This design was run with modified .lib files in place of the original ASAP7 PDK's. Gate delays, capacitances and power were changed (see the excerpt below), so these are not the results of the original ASAP7. The PDK's .lef, .gds and wire RC files are unchanged.

--- config.mk ---
export PLATFORM = asap7
export DESIGN_NAME = id_ex_hazard_stage
export DESIGN_NICKNAME = d
export VERILOG_FILES = /design/src/rtl/id_ex_hazard_stage.sv
export SDC_FILE = /design/constraint.sdc
export NUM_CORES = 1
export LEC_CHECK = 0
export ABC_CLOCK_PERIOD_IN_PS = 1844
export BUFFER_PORTS_ARGS = -buffer_cell BUFx4_ASAP7_75t_R
export CAP_MARGIN = 20
export CORE_MARGIN = 1
export CORE_UTILIZATION = 30
export CORNER = WC
export DETAILED_ROUTE_END_ITERATION = 10
export PLACE_DENSITY_LB_ADDON = 0.12
export SKIP_CTS_REPAIR_TIMING = 1
export SLEW_MARGIN = 5
export SYNTH_ARGS = -nofsm -noshare
export SYNTH_HDL_FRONTEND = slang
export SYNTH_SLANG_ARGS = --single-unit
export WC_NLDM_LIB_FILES = /design/modified/asap7sc7p5t_AO_RVT_SS_nldm_211120.lib /design/modified/asap7sc7p5t_INVBUF_RVT_SS_nldm_220122.lib /design/modified/asap7sc7p5t_OA_RVT_SS_nldm_211120.lib /design/modified/asap7sc7p5t_SIMPLE_RVT_SS_nldm_211120.lib /design/modified/asap7sc7p5t_SEQ_RVT_SS_nldm_220123.lib
--- constraint.sdc ---
# times in ps, capacitances in fF
create_clock -name clk -period 1844 [get_ports clk]
set_input_delay 368.8 -clock clk [delete_from_list [all_inputs] [get_ports clk]]
set_output_delay 368.8 -clock clk [all_outputs]
set_load 0.5 [all_outputs]
--- src/rtl/id_ex_hazard_stage.sv ---
// ID/EX pipeline register with load-use hazard detection.
//
// Captures the decoded ID instruction into the EX stage on every rising edge.
// When the instruction in EX is a load whose destination is read by the ID
// instruction, a bubble is inserted instead and hazard_stall asks the front
// end to hold PC and IF/ID for that cycle. A flush discards the ID
// instruction and overrides the stall.
//
// Ports
//   clk, reset                  clock, async active-high reset
//   id_*                        decoded ID instruction (regs, operands, control)
//   flush                       discard ID instruction (taken branch/jump)
//   ex_*                        registered EX-stage copy of the instruction
//   hazard_stall                combinational load-use stall request
//   stall_count                 saturating count of inserted bubbles
module id_ex_hazard_stage #(
  parameter int DATA_WIDTH = 32,
  parameter int CNT_WIDTH  = 16
) (
  input  logic                  clk,
  input  logic                  reset,
  input  logic                  id_valid,
  input  logic [4:0]            id_rs,
  input  logic [4:0]            id_rt,
  input  logic [4:0]            id_dest,
  input  logic                  id_uses_rt,
  input  logic [DATA_WIDTH-1:0] id_read_data_1,
  input  logic [DATA_WIDTH-1:0] id_read_data_2,
  input  logic [DATA_WIDTH-1:0] id_imm,
  input  logic                  id_reg_write,
  input  logic                  id_mem_read,
  input  logic                  id_mem_write,
  input  logic                  id_mem_to_reg,
  input  logic                  id_alu_src,
  input  logic [3:0]            id_alu_op,
  input  logic                  flush,
  output logic                  ex_valid,
  output logic [4:0]            ex_rs,
  output logic [4:0]            ex_rt,
  output logic [4:0]            ex_dest,
  output logic [DATA_WIDTH-1:0] ex_read_data_1,
  output logic [DATA_WIDTH-1:0] ex_read_data_2,
  output logic [DATA_WIDTH-1:0] ex_imm,
  output logic                  ex_reg_write,
  output logic                  ex_mem_read,
  output logic                  ex_mem_write,
  output logic                  ex_mem_to_reg,
  output logic                  ex_alu_src,
  output logic [3:0]            ex_alu_op,
  output logic                  hazard_stall,
  output logic [CNT_WIDTH-1:0]  stall_count
);

  typedef struct packed {
    logic                  valid;
    logic [4:0]            rs;
    logic [4:0]            rt;
    logic [4:0]            dest;
    logic [DATA_WIDTH-1:0] rd1;
    logic [DATA_WIDTH-1:0] rd2;
    logic [DATA_WIDTH-1:0] imm;
    logic                  reg_write;
    logic                  mem_read;
    logic                  mem_write;
    logic                  mem_to_reg;
    logic                  alu_src;
    logic [3:0]            alu_op;
  } ex_t;

  ex_t                 ex_q, ex_d;
  logic [CNT_WIDTH-1:0] cnt_q, cnt_d;
  logic                 dep_rs, dep_rt;

  // Load-use detection. $0 is hardwired zero, so a load targeting it never
  // produces a real dependency. Flush masks the stall so a discarded
  // instruction cannot freeze the front end.
  assign dep_rs = (ex_q.dest == id_rs);
  assign dep_rt = id_uses_rt & (ex_q.dest == id_rt);
  assign hazard_stall = ex_q.valid & ex_q.mem_read & (ex_q.dest != 5'd0) &
                        (dep_rs | dep_rt) & id_valid & ~flush;

  // One action per edge: flush, then bubble, then load. Flush, bubble and a
  // non-valid ID all collapse to the all-zero EX entry, which keeps
  // ex_reg_write low so the forwarding unit never matches a non-instruction.
  always_comb begin
    ex_d = '0;
    if (!flush && !hazard_stall && id_valid) begin
      ex_d.valid      = 1'b1;
      ex_d.rs         = id_rs;
      ex_d.rt         = id_rt;
      ex_d.dest       = id_dest;
      ex_d.rd1        = id_read_data_1;
      ex_d.rd2        = id_read_data_2;
      ex_d.imm        = id_imm;
      ex_d.reg_write  = id_reg_write;
      ex_d.mem_read   = id_mem_read;
      ex_d.mem_write  = id_mem_write;
      ex_d.mem_to_reg = id_mem_to_reg;
      ex_d.alu_src    = id_alu_src;
      ex_d.alu_op     = id_alu_op;
    end
  end

  // Saturating bubble counter; hazard_stall already excludes flush cycles.
  always_comb begin
    cnt_d = cnt_q;
    if (hazard_stall && (cnt_q != {CNT_WIDTH{1'b1}}))
      cnt_d = cnt_q + CNT_WIDTH'(1);
  end

  always_ff @(posedge clk or posedge reset) begin
    if (reset) begin
      ex_q  <= '0;
      cnt_q <= '0;
    end else begin
      ex_q  <= ex_d;
      cnt_q <= cnt_d;
    end
  end

  assign ex_valid       = ex_q.valid;
  assign ex_rs          = ex_q.rs;
  assign ex_rt          = ex_q.rt;
  assign ex_dest        = ex_q.dest;
  assign ex_read_data_1 = ex_q.rd1;
  assign ex_read_data_2 = ex_q.rd2;
  assign ex_imm         = ex_q.imm;
  assign ex_reg_write   = ex_q.reg_write;
  assign ex_mem_read    = ex_q.mem_read;
  assign ex_mem_write   = ex_q.mem_write;
  assign ex_mem_to_reg  = ex_q.mem_to_reg;
  assign ex_alu_src     = ex_q.alu_src;
  assign ex_alu_op      = ex_q.alu_op;
  assign stall_count    = cnt_q;

endmodule

--- asap7_excerpts/config.mk ---
# From asap7/config.mk (excerpt)
# A value set with ?= is a default, which the design's own settings replace.
export DONT_USE_CELLS          = *x1p*_ASAP7* *xp*_ASAP7*
export DONT_USE_CELLS          += SDF* ICG*
export MIN_ROUTING_LAYER       ?= M2
export MIN_CLK_ROUTING_LAYER   ?= M4
export MAX_ROUTING_LAYER       ?= M7
--- asap7_excerpts/tech.lef ---
# From asap7/lef/asap7_tech_1x_201209.lef (excerpt)
LAYER M1
  TYPE ROUTING ;
  DIRECTION VERTICAL ;
  PITCH 0.036 ;
  WIDTH 0.018 ;
END M1
LAYER M2
  TYPE ROUTING ;
  DIRECTION HORIZONTAL ;
  WIDTH 0.018 ;
  PITCH 0.045 0.036 ;
END M2
LAYER M3
  TYPE ROUTING ;
  DIRECTION VERTICAL ;
  PITCH 0.036 ;
  WIDTH 0.018 ;
END M3
LAYER M4
  TYPE ROUTING ;
  DIRECTION HORIZONTAL ;
  PITCH 0.048 ;
  WIDTH 0.024 ;
END M4
LAYER M5
  TYPE ROUTING ;
  DIRECTION VERTICAL ;
  PITCH 0.048 ;
  WIDTH 0.024 ;
END M5
LAYER M6
  TYPE ROUTING ;
  DIRECTION HORIZONTAL ;
  PITCH 0.064 ;
  WIDTH 0.032 ;
END M6
LAYER M7
  TYPE ROUTING ;
  DIRECTION VERTICAL ;
  PITCH 0.064 ;
  WIDTH 0.032 ;
  TYPE ROUTING ;
  DIRECTION VERTICAL ;
END M7
# From asap7/lef/asap7sc7p5t_28_R_1x_220121a.lef (excerpt)
SITE asap7sc7p5t
  CLASS CORE ;
  SIZE 0.054 BY 0.270 ;
END asap7sc7p5t
--- asap7_excerpts/setRC.tcl ---
# From asap7/setRC.tcl (excerpt)
# Resistance in kohm and capacitance in fF, per um of wire. Final timing uses extracted values instead.
set_layer_rc -layer M2 -resistance 4.62311E-02 -capacitance 1.84542E-01
set_layer_rc -layer M3 -resistance 3.63251E-02 -capacitance 1.53955E-01
set_layer_rc -layer M4 -resistance 2.03083E-02 -capacitance 1.89434E-01
set_layer_rc -layer M5 -resistance 1.93005E-02 -capacitance 1.71593E-01
set_layer_rc -layer M6 -resistance 1.18619E-02 -capacitance 1.76146E-01
set_layer_rc -layer M7 -resistance 1.25311E-02 -capacitance 1.47030E-01
set_wire_rc -signal -resistance 3.23151E-02 -capacitance 1.73323E-01
set_wire_rc -clock -resistance 5.13971E-02 -capacitance 1.44549E-01
--- asap7_excerpts/modified/cells.lib ---
/* Modified .lib (not the original ASAP7 values) */
/* Excerpt of the modified library that the flow read. It holds, for a selection of cell families,
   the type with the most instances after synthesis of the first run. It also covers part of the
   worst setup path after layout of the first run. Delay tables are given for some arcs of that
   path, cut to the rows and columns near its slews and loads. Of an arc's conditions, only those
   that set its delay on the path are kept. The other tables are samples, cut to their first index
   points. All files have the units and conditions of the first. Other cells, attributes and tables
   are omitted. */
/* /design/modified/asap7sc7p5t_AO_RVT_SS_nldm_211120.lib (modified) */
library (asap7sc7p5t_AO_RVT_SS_nldm_211120) {
  delay_model : table_lookup;
  capacitive_load_unit (1,ff);
  leakage_power_unit : "1pW";
  time_unit : "1ps";
  voltage_unit : "1V";
  nom_voltage : 0.63;
  lu_table_template (delay_template_7x7_x1) {
    variable_1 : input_net_transition;
    variable_2 : total_output_net_capacitance;
  }
  cell (AO21x1_ASAP7_75t_R) {
    area : 0.08748;
    leakage_power () {
      value : 1276.46;
    }
    pin (Y) {
      direction : output;
      function : "(A1 * A2) + (B)";
      max_capacitance : 46.08;
      timing () {
        related_pin : "A1";
        timing_sense : positive_unate;
        timing_type : combinational;
        cell_rise (delay_template_7x7_x1) {
          index_1 ("5, 10, 20");
          index_2 ("0.72, 1.44, 2.88");
          values ( \
            "49.5514, 60.0956, 79.5221", \
            "52.0871, 62.6376, 82.0613", \
            "56.9915, 67.4731, 86.9032" \
          );
        }
      }
    }
    pin (A1) {
      direction : input;
      capacitance : 0.617407;
    }
    pin (A2) {
      direction : input;
      capacitance : 0.633902;
    }
    pin (B) {
      direction : input;
      capacitance : 0.634969;
    }
  }
}
/* /design/modified/asap7sc7p5t_INVBUF_RVT_SS_nldm_220122.lib (modified) */
library (asap7sc7p5t_INVBUF_RVT_SS_nldm_211120) {
  lu_table_template (delay_template_7x7_x1) {
    variable_1 : input_net_transition;
    variable_2 : total_output_net_capacitance;
  }
  power_lut_template (power_template_7x7_x1) {
    variable_1 : input_transition_time;
    variable_2 : total_output_net_capacitance;
  }
  cell (BUFx12f_ASAP7_75t_R) {
    area : 0.26244;
    leakage_power () {
      value : 14483.7;
    }
    pin (Y) {
      direction : output;
      function : "A";
      max_capacitance : 368.64;
    }
    pin (A) {
      direction : input;
      capacitance : 2.30634;
    }
  }
  cell (BUFx4_ASAP7_75t_R) {
    area : 0.10206;
    pin (Y) {
      direction : output;
      function : "A";
      max_capacitance : 184.32;
      timing () {
        related_pin : "A";
        timing_sense : positive_unate;
        timing_type : combinational;
        cell_rise (delay_template_7x7_x1) {
          index_1 ("5, 10, 20, 40, 80");
          index_2 ("2.88, 5.76");
          values ( \
            "51.6097, 60.7883", \
            "54.2744, 63.5024", \
            "59.8721, 69.0785", \
            "71.7013, 80.8508", \
            "92.104, 101.448" \
          );
        }
      }
    }
    pin (A) {
      direction : input;
      capacitance : 0.542068;
    }
  }
  cell (INVx1_ASAP7_75t_R) {
    area : 0.04374;
    leakage_power () {
      value : 728.373;
    }
    pin (Y) {
      direction : output;
      function : "!A";
      max_capacitance : 46.08;
      timing () {
        related_pin : "A";
        timing_sense : negative_unate;
        timing_type : combinational;
        cell_rise (delay_template_7x7_x1) {
          index_1 ("5, 10, 20");
          index_2 ("0.72, 1.44, 2.88");
          values ( \
            "19.3753, 28.5154, 46.5635", \
            "22.8257, 32.0289, 50.0976", \
            "29.6595, 39.0562, 57.1654" \
          );
        }
      }
      internal_power () {
        related_pin : "A";
        rise_power (power_template_7x7_x1) {
          index_1 ("5, 10, 20");
          index_2 ("0.72, 1.44, 2.88");
          values ( \
            "0.159158, 0.161615, 0.163362", \
            "0.154608, 0.158111, 0.160169", \
            "0.149395, 0.151816, 0.154397" \
          );
        }
      }
    }
    pin (A) {
      direction : input;
      capacitance : 0.567191;
    }
  }
}
/* /design/modified/asap7sc7p5t_OA_RVT_SS_nldm_211120.lib (modified) */
library (asap7sc7p5t_OA_RVT_SS_nldm_211120) {
  lu_table_template (delay_template_7x7_x1) {
    variable_1 : input_net_transition;
    variable_2 : total_output_net_capacitance;
  }
  cell (OA21x2_ASAP7_75t_R) {
    area : 0.10206;
    leakage_power () {
      value : 3394.12;
    }
    pin (Y) {
      direction : output;
      function : "(A1 * B) + (A2 * B)";
      max_capacitance : 92.16;
      timing () {
        related_pin : "B";
        timing_sense : positive_unate;
        timing_type : combinational;
        when : "(A1 * !A2)";
        cell_fall (delay_template_7x7_x1) {
          index_1 ("20, 40");
          index_2 ("2.88, 5.76, 11.52");
          values ( \
            "70.0915, 85.6529, 114.52", \
            "84.1223, 99.8636, 128.594" \
          );
        }
      }
    }
    pin (A1) {
      direction : input;
      capacitance : 0.471965;
    }
    pin (A2) {
      direction : input;
      capacitance : 0.49949;
    }
    pin (B) {
      direction : input;
      capacitance : 0.489079;
    }
  }
}
/* /design/modified/asap7sc7p5t_SIMPLE_RVT_SS_nldm_211120.lib (modified) */
library (asap7sc7p5t_SIMPLE_RVT_SS_nldm_211120) {
  lu_table_template (delay_template_7x7_x1) {
    variable_1 : input_net_transition;
    variable_2 : total_output_net_capacitance;
  }
  power_lut_template (power_template_7x7_x1) {
    variable_1 : input_transition_time;
    variable_2 : total_output_net_capacitance;
  }
  cell (AND2x4_ASAP7_75t_R) {
    area : 0.1458;
    leakage_power () {
      value : 4697.6;
    }
    pin (Y) {
      direction : output;
      function : "(A * B)";
      max_capacitance : 184.32;
      timing () {
        related_pin : "A";
        timing_sense : positive_unate;
        timing_type : combinational;
        cell_rise (delay_template_7x7_x1) {
          index_1 ("5, 10, 20");
          index_2 ("2.88, 5.76, 11.52");
          values ( \
            "41.6357, 50.1947, 65.3272", \
            "43.7872, 52.3234, 67.4746", \
            "47.7348, 56.2658, 71.4251" \
          );
        }
      }
      internal_power () {
        related_pin : "B";
        rise_power (power_template_7x7_x1) {
          index_1 ("5, 10");
          index_2 ("2.88, 5.76");
          values ( \
            "0.391903, 0.408746", \
            "0.386179, 0.402485" \
          );
        }
      }
    }
    pin (A) {
      direction : input;
      capacitance : 1.00045;
    }
    pin (B) {
      direction : input;
      capacitance : 0.960617;
    }
  }
  cell (NAND2x1_ASAP7_75t_R) {
    area : 0.08748;
    leakage_power () {
      value : 1223.88;
    }
    pin (Y) {
      direction : output;
      function : "(!A) + (!B)";
      max_capacitance : 46.08;
      timing () {
        related_pin : "A";
        timing_sense : negative_unate;
        timing_type : combinational;
        cell_rise (delay_template_7x7_x1) {
          index_1 ("5, 10, 20");
          index_2 ("0.72, 1.44, 2.88");
          values ( \
            "17.6626, 23.2631, 34.2282", \
            "19.6026, 25.2513, 36.2619", \
            "23.777, 29.3913, 40.4023" \
          );
        }
      }
    }
    pin (A) {
      direction : input;
      capacitance : 0.989642;
    }
    pin (B) {
      direction : input;
      capacitance : 0.989155;
    }
  }
  cell (NOR2x1_ASAP7_75t_R) {
    area : 0.08748;
    leakage_power () {
      value : 1677.14;
    }
    pin (Y) {
      direction : output;
      function : "(!A * !B)";
      max_capacitance : 46.08;
      timing () {
        related_pin : "A";
        timing_sense : negative_unate;
        timing_type : combinational;
        cell_rise (delay_template_7x7_x1) {
          index_1 ("40, 80");
          index_2 ("0.72, 1.44, 2.88");
          values ( \
            "37.4568, 46.8863, 63.2885", \
            "45.1184, 57.0835, 76.709" \
          );
        }
      }
    }
    pin (A) {
      direction : input;
      capacitance : 1.29748;
    }
    pin (B) {
      direction : input;
      capacitance : 1.3188;
    }
  }
  cell (OR4x1_ASAP7_75t_R) {
    area : 0.10206;
    leakage_power () {
      value : 1580.41;
    }
    pin (Y) {
      direction : output;
      function : "(A) + (B) + (C) + (D)";
      max_capacitance : 46.08;
    }
    pin (A) {
      direction : input;
      capacitance : 0.515209;
    }
    pin (B) {
      direction : input;
      capacitance : 0.474188;
    }
    pin (C) {
      direction : input;
      capacitance : 0.470443;
    }
    pin (D) {
      direction : input;
      capacitance : 0.4882;
    }
  }
  cell (OR5x1_ASAP7_75t_R) {
    area : 0.11664;
    pin (Y) {
      direction : output;
      function : "(A) + (B) + (C) + (D) + (E)";
      max_capacitance : 46.08;
      timing () {
        related_pin : "E";
        timing_sense : positive_unate;
        timing_type : combinational;
        cell_fall (delay_template_7x7_x1) {
          index_1 ("10, 20, 40");
          index_2 ("0.72, 1.44, 2.88");
          values ( \
            "119.191, 130.967, 149.558", \
            "122.364, 134.119, 152.672", \
            "127.483, 139.231, 157.833" \
          );
        }
      }
    }
    pin (A) {
      direction : input;
      capacitance : 0.449244;
    }
    pin (B) {
      direction : input;
      capacitance : 0.404307;
    }
    pin (C) {
      direction : input;
      capacitance : 0.40287;
    }
    pin (D) {
      direction : input;
      capacitance : 0.404061;
    }
    pin (E) {
      direction : input;
      capacitance : 0.438653;
    }
  }
  cell (TIEHIx1_ASAP7_75t_R) {
    area : 0.04374;
    leakage_power () {
      value : 1.19623;
    }
    pin (H) {
      direction : output;
      function : "1";
    }
  }
  cell (XNOR2x2_ASAP7_75t_R) {
    area : 0.16038;
    leakage_power () {
      value : 4526.34;
    }
    pin (Y) {
      direction : output;
      function : "(A * B) + (!A * !B)";
      max_capacitance : 92.16;
      timing () {
        related_pin : "B";
        timing_sense : negative_unate;
        timing_type : combinational;
        when : "!A";
        cell_fall (delay_template_7x7_x1) {
          index_1 ("20, 40");
          index_2 ("1.44, 2.88");
          values ( \
            "105.189, 115.713", \
            "115.367, 125.908" \
          );
        }
      }
    }
    pin (A) {
      direction : input;
      capacitance : 1.16383;
    }
    pin (B) {
      direction : input;
      capacitance : 1.10784;
    }
  }
}
/* /design/modified/asap7sc7p5t_SEQ_RVT_SS_nldm_220123.lib (modified) */
library (asap7sc7p5t_SEQ_RVT_SS_nldm_220123) {
  lu_table_template (delay_template_7x7) {
    variable_1 : input_net_transition;
    variable_2 : total_output_net_capacitance;
  }
  power_lut_template (passive_power_template_7x1) {
    variable_1 : input_transition_time;
  }
  cell (DFFASRHQNx1_ASAP7_75t_R) {
    area : 0.37908;
    leakage_power () {
      value : 3043.34;
    }
    pin (QN) {
      direction : output;
      function : "IQN";
      max_capacitance : 46.08;
      timing () {
        related_pin : "CLK";
        timing_sense : non_unate;
        timing_type : rising_edge;
        cell_rise (delay_template_7x7) {
          index_1 ("5, 10, 20");
          index_2 ("0.72, 1.44");
          values ( \
            "83.7063, 92.7315", \
            "85.7509, 94.7924", \
            "89.8783, 98.9284" \
          );
        }
      }
    }
    pin (CLK) {
      direction : input;
      capacitance : 0.399263;
      internal_power () {
        when : "(!D * !RESETN * !SETN * !QN)";
        rise_power (passive_power_template_7x1) {
          index_1 ("5, 10");
          values ( \
            "0.354488, 0.351862" \
          );
        }
      }
    }
    pin (D) {
      direction : input;
      capacitance : 0.485586;
    }
    pin (RESETN) {
      direction : input;
      capacitance : 0.647703;
    }
    pin (SETN) {
      direction : input;
      capacitance : 0.944297;
    }
    ff (IQN,IQNN) {
      clear : "!SETN";
      clocked_on : "CLK";
      next_state : "!D";
      preset : "!RESETN";
    }
  }
}
# results with the modified .lib
# [Word-level counts from Yosys, hierarchy flattened]
# Index checks and enable logic that the tools add are counted.
[word_totals] register_bits=137 input_bits=125
[op_classes] add_sub_neg=1 eq_ne=3 mux=1 bitwise_logic=8 reduce_logical=6
[op_table] operator="121-bit two-way mux" count=1
[op_table] operator="16-bit by 1-bit adder with 16-bit output (second input constant)" count=1
[op_table] operator="16-bit inequality test (second input constant)" count=1
[op_table] operator="5-bit equality test" count=2
[op_table] operator="1-bit bitwise AND" count=6
[op_table] operator="5-bit nonzero test" count=1
[op_table] operator="1-bit logical AND" count=3
[op_table] operator="1-bit zero test" count=2
[op_table] operator="1-bit inverter" count=1
[op_table] operator="1-bit OR" count=1

# [Longest topological paths before layout]
# Gate-level depths: netlist of the first run.
[depth] word_depth=10 mapped_depth=8 ltp_nobuf=5

# [Worst setup path before layout of the first run]
# Ideal clock, no wire load.
[synth_timing] path_kind="input port to output port" start="input id_rs[4]" end="output hazard_stall" arrival_time_ps=818.3 required_ps=1475.2 slack_ps=656.9 path_stages=6 n_path_buf=2 cell_sequence="XNOR2x2 > OR5x1 > OA21x2 > BUFx6f > BUFx2 > NOR2x1"
[synth_via] elab_chain_cells=5
[synth_lines] element="start: declaration" line_no="23" text="input logic [4:0] id_rs,"
[synth_lines] element="5-bit equality test" line_no="77" text="assign dep_rs = (ex_q.dest == id_rs);"
[synth_lines] element="1-bit OR" line_no="80" text="(dep_rs | dep_rt) & id_valid & ~flush;"
[synth_lines] element="1-bit bitwise AND" line_no="79" text="assign hazard_stall = ex_q.valid & ex_q.mem_read & (ex_q.dest != 5'd0) &"
[synth_lines] element="1-bit bitwise AND (2 in series)" line_no="80"
[synth_lines] element="end: declaration" line_no="50" text="output logic hazard_stall,"
# No other way between the ends.

# [Final worst setup path of the first run]
# Ends and elaborated chain as after synthesis.

# [The excerpt's cells in the synthesized netlist of the first run]
[synth_cell_usage] cell_type="INVx1" count=141 total_area_um2=6.167
[synth_cell_usage] cell_type="DFFASRHQNx1" count=137 total_area_um2=51.934
[synth_cell_usage] cell_type="AND2x4" count=89 total_area_um2=12.976
[synth_cell_usage] cell_type="XNOR2x2" count=22 total_area_um2=3.528
[synth_cell_usage] cell_type="OR4x1" count=14 total_area_um2=1.429
[synth_cell_usage] cell_type="BUFx12f" count=10 total_area_um2=2.624
[synth_cell_usage] cell_type="OR5x1" count=6 total_area_um2=0.700
[synth_cell_usage] cell_type="NOR2x1" count=4 total_area_um2=0.350
[synth_cell_usage] cell_type="OA21x2" count=2 total_area_um2=0.204
[synth_cell_usage] cell_type="NAND2x1" count=2 total_area_um2=0.175
[synth_cell_usage] cell_type="AO21x1" count=1 total_area_um2=0.087
[synth_cell_usage] cell_type="TIEHIx1" count=1 total_area_um2=0.044
[synth_cell_usage] cell_type="other types (9)" count=50 total_area_um2=4.520
[synth_cell_usage] cell_type="total" count=479 total_area_um2=84.739

# [Cell delays on the worst setup path of the routed design of the first run]
# Loads are pin plus wire capacitance. Wire resistance can move a delay away from a plain table lookup.
[layout_path_start] path_kind="input port to output port" port_arrival_ps=368.8
[layout_path_arcs] cell_type="BUFx4" pins="A -> Y" edge_in_out="rise -> rise" wire_delay_in_ps=0.0 input_transition_ps=0.1 load_cap_fF=2.30 cell_delay_ps=47.1 out_arrival_ps=416.0
[layout_path_arcs] cell_type="XNOR2x2" pins="B -> Y" edge_in_out="rise -> fall" wire_delay_in_ps=0.1 input_transition_ps=28.8 load_cap_fF=0.49 cell_delay_ps=102.7 out_arrival_ps=518.8
[layout_path_arcs] cell_type="OR5x1" pins="E -> Y" edge_in_out="fall -> fall" wire_delay_in_ps=0.0 input_transition_ps=29.8 load_cap_fF=0.55 cell_delay_ps=122.1 out_arrival_ps=641.0
[layout_path_arcs] cell_type="OA21x2" pins="B -> Y" edge_in_out="fall -> fall" wire_delay_in_ps=0.0 input_transition_ps=39.2 load_cap_fF=3.79 cell_delay_ps=88.0 out_arrival_ps=729.0
[layout_path_arcs] cell_type="NOR2x1" pins="A -> Y" edge_in_out="fall -> rise" wire_delay_in_ps=1.4 input_transition_ps=61.4 load_cap_fF=0.64 cell_delay_ps=40.3 out_arrival_ps=770.7
[layout_path_arcs] cell_type="BUFx4" pins="A -> Y" edge_in_out="rise -> rise" wire_delay_in_ps=0.1 input_transition_ps=62.4 load_cap_fF=0.75 cell_delay_ps=76.3 out_arrival_ps=847.0
[layout_path_end] arrival_time_ps=847.1 required_ps=1475.2 slack_ps=628.1

# results with the modified .lib
==> results.sh, run 1 <==
export IMPL_m2Wirelength_um=639
export IMPL_rsz0062_at_grt="false"
export IMPL_diodes=0
export IMPL_grt_max_degree=91
export IMPL_avgRoutedWirePerCell_um=1.819
export IMPL_path_clk_slew_ps=40
export IMPL_tns_ps=0
export IMPL_path_max_fanout=3
export IMPL_portBuffers=262
export IMPL_status="complete, no violations"
export IMPL_area_growth_pct=47.40
export IMPL_min_path_cells=1
export IMPL_hold_violations=0
export IMPL_hold_class="reg -> reg"
export IMPL_first_pass_iters=2
export IMPL_power_frac_comb_pct=13.9
export IMPL_synth_warnings=1
export IMPL_grtUsageTotal_pct=6.448
export IMPL_detail_route_antenna_nets=0
export IMPL_grt_pass1_wl_mm=2.771
export IMPL_slew_headroom_pct=5.610
export IMPL_synthAdderAreaFrac_pct=0
export IMPL_start_kind="input pin"
export IMPL_ioPinCount=263
export IMPL_layout_cells_non_filler=1021
export IMPL_final_common_cell="BUFx4"
export IMPL_yosys_area_share_simple_pct=22.71
export IMPL_overflow=0
export IMPL_startpoint="id_rs[4]"
export IMPL_dr_wl_m3_um=746
export IMPL_critPathCaptureType="primary output"
export IMPL_setup_slack_ps=628.1
export IMPL_drv_slew=0
export IMPL_fin_worst_skew_ps=15.23
export IMPL_gp_congestion=0.5228
export IMPL_p_sw_uw=39.96
export IMPL_die_y_um=18.81
export IMPL_power_uw=184.1
export IMPL_fin_nets=1011
export IMPL_worstHoldStart="stall_count[15]"
export IMPL_peakVddDrop_mv=0.6736
export IMPL_postSynthCellCount=479
export IMPL_finalCriticalPeriod_ps=1216
export IMPL_synth_compound_area_share_pct=0.6194
export IMPL_wl_m4_um=271
export IMPL_worstSetupPathType="in -> out"
export IMPL_yosysSeqAreaShare_pct=61.29
export IMPL_hpwlAfterDp_mm=1.435
export IMPL_first_iter_violations=107
export IMPL_r2r_cells=7
export IMPL_die_area_sq_um=353.7
export IMPL_power_density_mw_per_mm2=1474
export IMPL_synth_comb_area_leader="simple AND/OR/NAND/NOR gates"
export IMPL_synthDistinctLibCells=21
export IMPL_dr_total_vias=5325
export IMPL_yosys_register_bits=137
export IMPL_seq_power_share_pct=41.9
export IMPL_dpl_cell_area_sq_um=118.6
export IMPL_drcViolationCount=0
export IMPL_switching_share_pct=21.70
export IMPL_worst_pin_slew_ps=302.0
export IMPL_cts_tree="done"
export IMPL_numCtsBuffers=17
export IMPL_insertion_delay_ps=209
export IMPL_drv_cap=0
export IMPL_die_w_um=18.81
export IMPL_synth_xor_area_share_pct=4.353
export IMPL_core_sq_um=275.7
export IMPL_final_cell_mix="BUFx4 (263), INVx1 (140), DFFASRHQNx1 (137), TIEHIx1 (137), AND2x4 (89)"
export IMPL_wirelength_mm=1.857
export IMPL_period_share_pct=65.94
export IMPL_layout_drive_gt1_share_pct=49.94
export IMPL_reg2reg_setup_slack_ps=756
export IMPL_crit_required_ps=1475
export IMPL_cts_max_path_buffers=2
export IMPL_dp_slack_ps=537.5
export IMPL_arrival_ps=847
export IMPL_fin_area_sq_um=124.9
export IMPL_setup_viol=0
export IMPL_via_per_inst=5.215
export IMPL_place_inst=989
export IMPL_initial_core_util_pct=30.74
export IMPL_p_leak_nw=1843
export IMPL_syn_cell_area_sq_um=84.74
export IMPL_clock_sinks=137
export IMPL_root_buffer="BUFx4"
export IMPL_p_clk_share_pct=44.3
export IMPL_max_freq_ghz=0.8225
export IMPL_r2r_start="ex_dest[4]"
export IMPL_p_int_uw=142.3
export IMPL_fp_row_count=61
export IMPL_syn_mean_instance_area_sq_um=0.1769
export IMPL_grt_pass1_vias=5213
export IMPL_htree_levels=4
stage by stage:
step                      util, %  hold WS (ps)
after detailed placement    43.00         105.6
after floorplan                 -         97.93
after CTS                   45.30         105.2
after global routing        45.30         107.7
after global placement      43.00         106.4
final                       45.30         103.5
synth_stat cells:
master / number / share of area [%]
NAND2x1: 2 / 0.21
BUFx12f: 10 / 3.1
AND2x4: 89 / 15
NOR2x1: 4 / 0.41
BUFx6f: 1 / 0.17
OA211x2: 1 / 0.14
OR5x1: 6 / 0.83
OR4x1: 14 / 1.7
OAI21x1: 1 / 0.14
BUFx2: 5 / 0.43
AND2x2: 32 / 3.3
XOR2x2: 1 / 0.19
TIEHIx1: 1 / 0.052
AO21x1: 1 / 0.10
INVx1: 141 / 7.3
DFFASRHQNx1: 137 / 61
OR2x2: 1 / 0.10
XNOR2x2: 22 / 4.2
AND5x1: 1 / 0.14
OA21x2: 2 / 0.24
OR3x1: 7 / 0.72
kinds of logic (layout without fill, tap and decap cells):
family	after synthesis	after routing
other	1	137
buffers and inverters	157	441
DFF	137	137
and+or+nand+nor	156	156
AOI/OAI and AO/OA	5	5
xor gates and xnor gates	23	23
worst max-delay path, cell delays in order:
cell	delay, ps
BUFx4	47
XNOR2x2	103
OR5x1	122
OA21x2	88
NOR2x1	40
BUFx4	76
per-layer routing:
layer  part of all wire (%)  vias to the layer above  global-route usage (%)
M1                        -                     2029                       -
M2                       34                     2756                   12.81
M3                       40                      383                   10.96
M4                       15                      157                   4.610
M5                       11                        0                   4.133
M6                        0                        0                       0
M7                        0                        -                       0
area by class of cell:
| type | count | area (sq um) |
|---|---|---|
| Clock inverter | 12 | 1.910 |
| Timing Repair Buffer | 268 | 27.41 |
| Tap cell | 122 | 3.558 |
| Inverter | 141 | 6.197 |
| Tie cell | 137 | 5.992 |
| Multi-Input combinational cell | 184 | 23.46 |
| Clock buffer | 20 | 4.447 |
| Sequential cell | 137 | 51.93 |
| Fill cell | 1500 | 150.8 |
final timing paths:
kind                                       to
max                              hazard_stall
max in group asynchronous          ex_dest[1]
max reg2reg                ex_read_data_1[24]
min reg2reg                   stall_count[15]
min in group asynchronous           ex_imm[2]
min                           stall_count[15]
power groups by stage:
| stage | Clock (mW) | Combinational [mW] | Sequential, mW |
|---|---|---|---|
| after floorplan | 0 | 0.0136 | 0.0796 |
| after global placement | 0 | 0.0256 | 0.0794 |
| after detailed placement | 0 | 0.0257 | 0.0794 |
| after CTS | 0.0829 | 0.0257 | 0.0771 |
| after global routing | 0.0857 | 0.0268 | 0.0772 |
| final | 0.0815 | 0.0255 | 0.0771 |
No activity file was read; power rests on OpenSTA's default activity.
==> inputs of run 2 (changes only) <==
Settings changed: ABC_CLOCK_PERIOD_IN_PS 1844 to 1070.
Clock period 1844 ps to 1070 ps, I/O delays scaled along.
# results with the modified .lib
==> results.sh, run 2 (same netlist as run 1, synthesis figures left out) <==
export IMPL_start_kind="register"
export IMPL_seq_power_share_pct=41.6
export IMPL_avgRoutedWirePerCell_um=1.811
export IMPL_place_inst=988
export IMPL_cts_tree="done"
export IMPL_drv_cap=0
export IMPL_via_per_inst=5.145
export IMPL_fin_worst_skew_ps=15.01
export IMPL_drv_slew=0
export IMPL_first_pass_iters=3
export IMPL_p_int_uw=256.1
export IMPL_grt_pass1_vias=5191
export IMPL_path_clk_slew_ps=37
export IMPL_rsz0062_at_grt="false"
export IMPL_grt_pass1_wl_mm=2.787
export IMPL_cp_top_family="simple AND/OR/NAND/NOR gates"
export IMPL_p_clk_share_pct=44.9
export IMPL_die_w_um=18.81
export IMPL_slew_headroom_pct=20.72
export IMPL_p_leak_nw=1872
export IMPL_crit_required_ps=856
export IMPL_fin_nets=1011
export IMPL_arrival_ps=816
export IMPL_overflow=0
export IMPL_grtUsageTotal_pct=6.463
export IMPL_worstSetupPathType="reg -> out"
export IMPL_htree_levels=4
export IMPL_m2Wirelength_um=653
export IMPL_final_cell_mix="BUFx4 (263), INVx1 (140), DFFASRHQNx1 (137), TIEHIx1 (137), AND2x4 (89)"
export IMPL_crit_path_cell_trace="XNOR2x2 > OR4x1 > OA21x2 > NOR2x1 > BUFx4"
export IMPL_area_growth_pct=47.37
export IMPL_initial_core_util_pct=30.74
export IMPL_cts_max_path_buffers=2
export IMPL_diodes=0
export IMPL_power_frac_comb_pct=13.4
export IMPL_power_density_mw_per_mm2=2556
export IMPL_max_freq_ghz=0.9711
export IMPL_reg2reg_setup_slack_ps=121
export IMPL_setup_viol=0
export IMPL_core_sq_um=275.7
export IMPL_worst_pin_slew_ps=253.7
export IMPL_drcViolationCount=0
export IMPL_clock_sinks=137
export IMPL_tns_ps=0
export IMPL_detail_route_antenna_nets=0
export IMPL_layout_drive_gt1_share_pct=49.83
export IMPL_insertion_delay_ps=206
export IMPL_p_sw_uw=61.21
export IMPL_final_common_cell="BUFx4"
export IMPL_period_share_pct=96.24
export IMPL_die_y_um=18.81
export IMPL_ioPinCount=263
export IMPL_path_max_fanout=4
export IMPL_slowest_stage="DFFASRHQNx1"
export IMPL_status="complete, no violations"
export IMPL_wl_m4_um=267
export IMPL_numCtsBuffers=17
export IMPL_wirelength_mm=1.845
export IMPL_layout_cells_non_filler=1019
export IMPL_hold_class="in -> async"
export IMPL_fp_row_count=61
export IMPL_first_iter_violations=67
export IMPL_switching_share_pct=19.18
export IMPL_root_buffer="BUFx4"
export IMPL_peakVddDrop_mv=0.9351
export IMPL_hpwlAfterDp_mm=1.419
export IMPL_hold_violations=0
export IMPL_finalCriticalPeriod_ps=1030
export IMPL_critPathBufInv=1
export IMPL_die_area_sq_um=353.7
export IMPL_portBuffers=262
export IMPL_grt_max_degree=70
export IMPL_critPathCaptureType="primary output"
export IMPL_dr_total_vias=5243
export IMPL_max_stage_delay_ps=137
export IMPL_gp_congestion=0.5354
export IMPL_dr_wl_m3_um=769
-- run 2: through the flow --
stage	power (mW)	hold WS, ps	util, %	setup WS, ps	cell area (sq um)
after detailed placement	0.1799	106.7	43.10	79.75	118.8
after global placement	0.1797	105.9	43.10	80.80	118.8
final	0.3192	77.05	45.29	40.23	124.9
after CTS	0.3225	70.21	45.27	17.26	124.8
after floorplan	0.1597	97.93	-	192.5	90.70
after global routing	0.3288	61.62	45.29	3.821	124.9
-- run 2: layer usage --
| metal | track usage (%) | up-vias | part of all wire (%) |
|---|---|---|---|
| M1 | - | 2027 | - |
| M2 | 13.40 | 2702 | 35 |
| M3 | 11.21 | 364 | 42 |
| M4 | 4.666 | 150 | 14 |
| M5 | 3.168 | 0 | 8.4 |
| M6 | 0 | 0 | 0 |
| M7 | 0 | - | 0 |
-- run 2: path summary, 6_finish.rpt --
kind | from | to | cells past startpoint
hold reg to reg | stall_count[15] | stall_count[15] | 1
min in group clk | id_read_data_1[14] | ex_read_data_1[14] | 2
setup / recovery | ex_dest[0] | hazard_stall | 5
setup reg to reg | ex_dest[0] | ex_read_data_2[2] | 7
hold / removal | reset | ex_mem_write | 2
max in group asynchronous | reset | stall_count[8] | 3
-- run 2: worst reg2reg max path, stage delays in order (launching register included) --
cell         delay [ps]
DFFASRHQNx1         137
XNOR2x2             136
OR4x1               103
OA21x2              106
BUFx2                75
OA211x2             128
BUFx24              104
AND2x4              144
-- run 2: cell type report --
type | count | area, sq um
clock inverter | 5 | 0.4228
clock buffer | 25 | 5.540
sequential | 137 | 51.93
inverter | 141 | 6.240
timing repair buffer | 268 | 27.73
tie | 137 | 5.992
multi-input combinational | 184 | 23.46
tap | 122 | 3.558
fill | 1409 | 150.8
-- run 2: power groups by stage --
stage | registers [mW] | clock network, mW | logic [mW]
after floorplan | 0.137 | 0 | 0.0229
after global placement | 0.137 | 0 | 0.0431
after detailed placement | 0.137 | 0 | 0.0432
after CTS | 0.133 | 0.146 | 0.0432
after global routing | 0.133 | 0.151 | 0.0454
final | 0.133 | 0.143 | 0.0429
==> inputs of run 3 (changes only) <==
Settings changed: ABC_CLOCK_PERIOD_IN_PS 1070 to 1330, BUFFER_PORTS_ARGS -buffer_cell BUFx4_ASAP7_75t_R to unset, DONT_BUFFER_PORTS set to 1.
Clock period 1070 ps to 1330 ps, I/O delays scaled along.
# results with the modified .lib
==> results.sh, run 3 (same netlist as run 1, synthesis figures left out) <==
export IMPL_status="complete, no violations"
export IMPL_critPathCaptureType="primary output"
export IMPL_via_per_inst=5.779
export IMPL_clock_sinks=137
export IMPL_peakVddDrop_mv=0.6181
export IMPL_final_common_cell="INVx1"
export IMPL_cts_max_path_buffers=2
export IMPL_setup_slack_ps=269.0
export IMPL_setup_viol=0
export IMPL_drv_slew=0
export IMPL_place_inst=726
export IMPL_die_w_um=18.81
export IMPL_grtUsageTotal_pct=5.782
export IMPL_hpwlAfterDp_mm=1.332
export IMPL_rsz0062_at_grt="false"
export IMPL_fin_nets=748
export IMPL_cts_tree="done"
export IMPL_first_iter_violations=105
export IMPL_power_uw=234.3
export IMPL_grt_pass1_wl_mm=2.461
export IMPL_overflow=0
export IMPL_die_area_sq_um=353.7
export IMPL_path_max_fanout=19
export IMPL_wirelength_mm=1.717
export IMPL_regArea_sq_um=51.93
export IMPL_start_kind="register"
export IMPL_multi_input_area_sq_um=23.46
export IMPL_portBuffers=0
export IMPL_drv_cap=0
export IMPL_diodes=0
export IMPL_ioPinCount=263
export IMPL_power_density_mw_per_mm2=2409
export IMPL_avgRoutedWirePerCell_um=2.274
export IMPL_p_leak_nw=998.5
export IMPL_initial_core_util_pct=30.74
export IMPL_dp_slack_ps=256.7
export IMPL_worstSetupPathType="reg -> out"
export IMPL_first_pass_iters=3
export IMPL_dr_total_vias=4363
export IMPL_crit_required_ps=1064
export IMPL_finalCriticalPeriod_ps=1061
export IMPL_slew_headroom_pct=16.70
export IMPL_insertion_delay_ps=206
export IMPL_htree_levels=4
export IMPL_fp_row_count=61
export IMPL_period_share_pct=79.78
export IMPL_numCtsBuffers=17
export IMPL_layout_cells_non_filler=755
export IMPL_gp_congestion=0.5502
export IMPL_core_sq_um=275.7
export IMPL_hold_class="in -> reg"
export IMPL_area_growth_pct=14.81
export IMPL_tns_ps=0
export IMPL_die_y_um=18.81
export IMPL_grt_pass1_vias=4350
export IMPL_path_clk_slew_ps=39
export IMPL_root_buffer="BUFx4"
export IMPL_drcViolationCount=0
export IMPL_grt_max_degree=66
export IMPL_max_freq_ghz=0.9425
export IMPL_worst_pin_slew_ps=266.6
export IMPL_arrival_ps=795
export IMPL_layout_drive_gt1_share_pct=28.91
export IMPL_fillCellCount=1288
export IMPL_fin_worst_skew_ps=15.61
export IMPL_detail_route_antenna_nets=0
export IMPL_hold_violations=0
export IMPL_final_cell_mix="INVx1 (140), DFFASRHQNx1 (137), TIEHIx1 (137)"
==> run 3: path summary, 6_finish.rpt <==
| kind | from | cells past startpoint | slack (ps) | end |
|---|---|---|---|---|
| hold reg to reg | stall_count[15] | 1 | 107 | stall_count[15] |
| setup / recovery | ex_dest[0] | 4 | 269 | hazard_stall |
| max in group asynchronous | reset | 2 | 967 | ex_read_data_1[23] |
| min in group asynchronous | reset | 1 | 65 | ex_imm[30] |
| setup reg to reg | ex_dest[0] | 6 | 344 | ex_read_data_2[3] |
| hold / removal | id_read_data_1[11] | 1 | 65 | ex_read_data_1[11] |
==> run 3: layout make-up <==
type                       count  share of cell area, %
inverter                     141                  6.414
tie                          137                  6.159
multi-input combinational    184                  24.11
clock inverter                 6                 0.5395
timing repair buffer           5                 0.5695
clock buffer                  23                  5.170
tap                          122                  3.657
sequential                   137                  53.38
==> run 3: worst max-delay path, stage by stage, from the launching register on <==
cell	delay (ps)
DFFASRHQNx1	135
XNOR2x2	133
OR4x1	101
OA21x2	155
NOR2x1	60
==> run 3: metrics by stage <==
| step | hold slack [ps] | util, % | instance area (sq um) |
|---|---|---|---|
| finish | 64.81 | 35.29 | 97.29 |
| floorplan | 97.93 | - | 90.70 |
| global placement | 106.6 | 33.27 | 91.74 |
| CTS | 55.94 | 35.29 | 97.29 |
| global route | 47.70 | 35.29 | 97.29 |
| detailed placement | 108.3 | 33.27 | 91.74 |
==> run 3: power breakdown <==
part	internal, mW	leakage [nW]	total, mW	switching [mW]
Clock	0.0719	144	0.109	0.0366
Sequential	0.105	206	0.107	0.00130
Combinational	0.0101	649	0.0187	0.00799
Total	0.187	998	0.234	0.0459
==> run 3: per-layer routing <==
| metal | share of wire, % | wire (um) | GRT usage [%] |
|---|---|---|---|
| M2 | 32 | 551 | 11.20 |
| M3 | 41 | 705 | 10.16 |
| M4 | 17 | 287 | 4.385 |
| M5 | 10 | 173 | 3.309 |
| M6 | 0 | 0 | 0 |
| M7 | 0 | 0 | 0 |
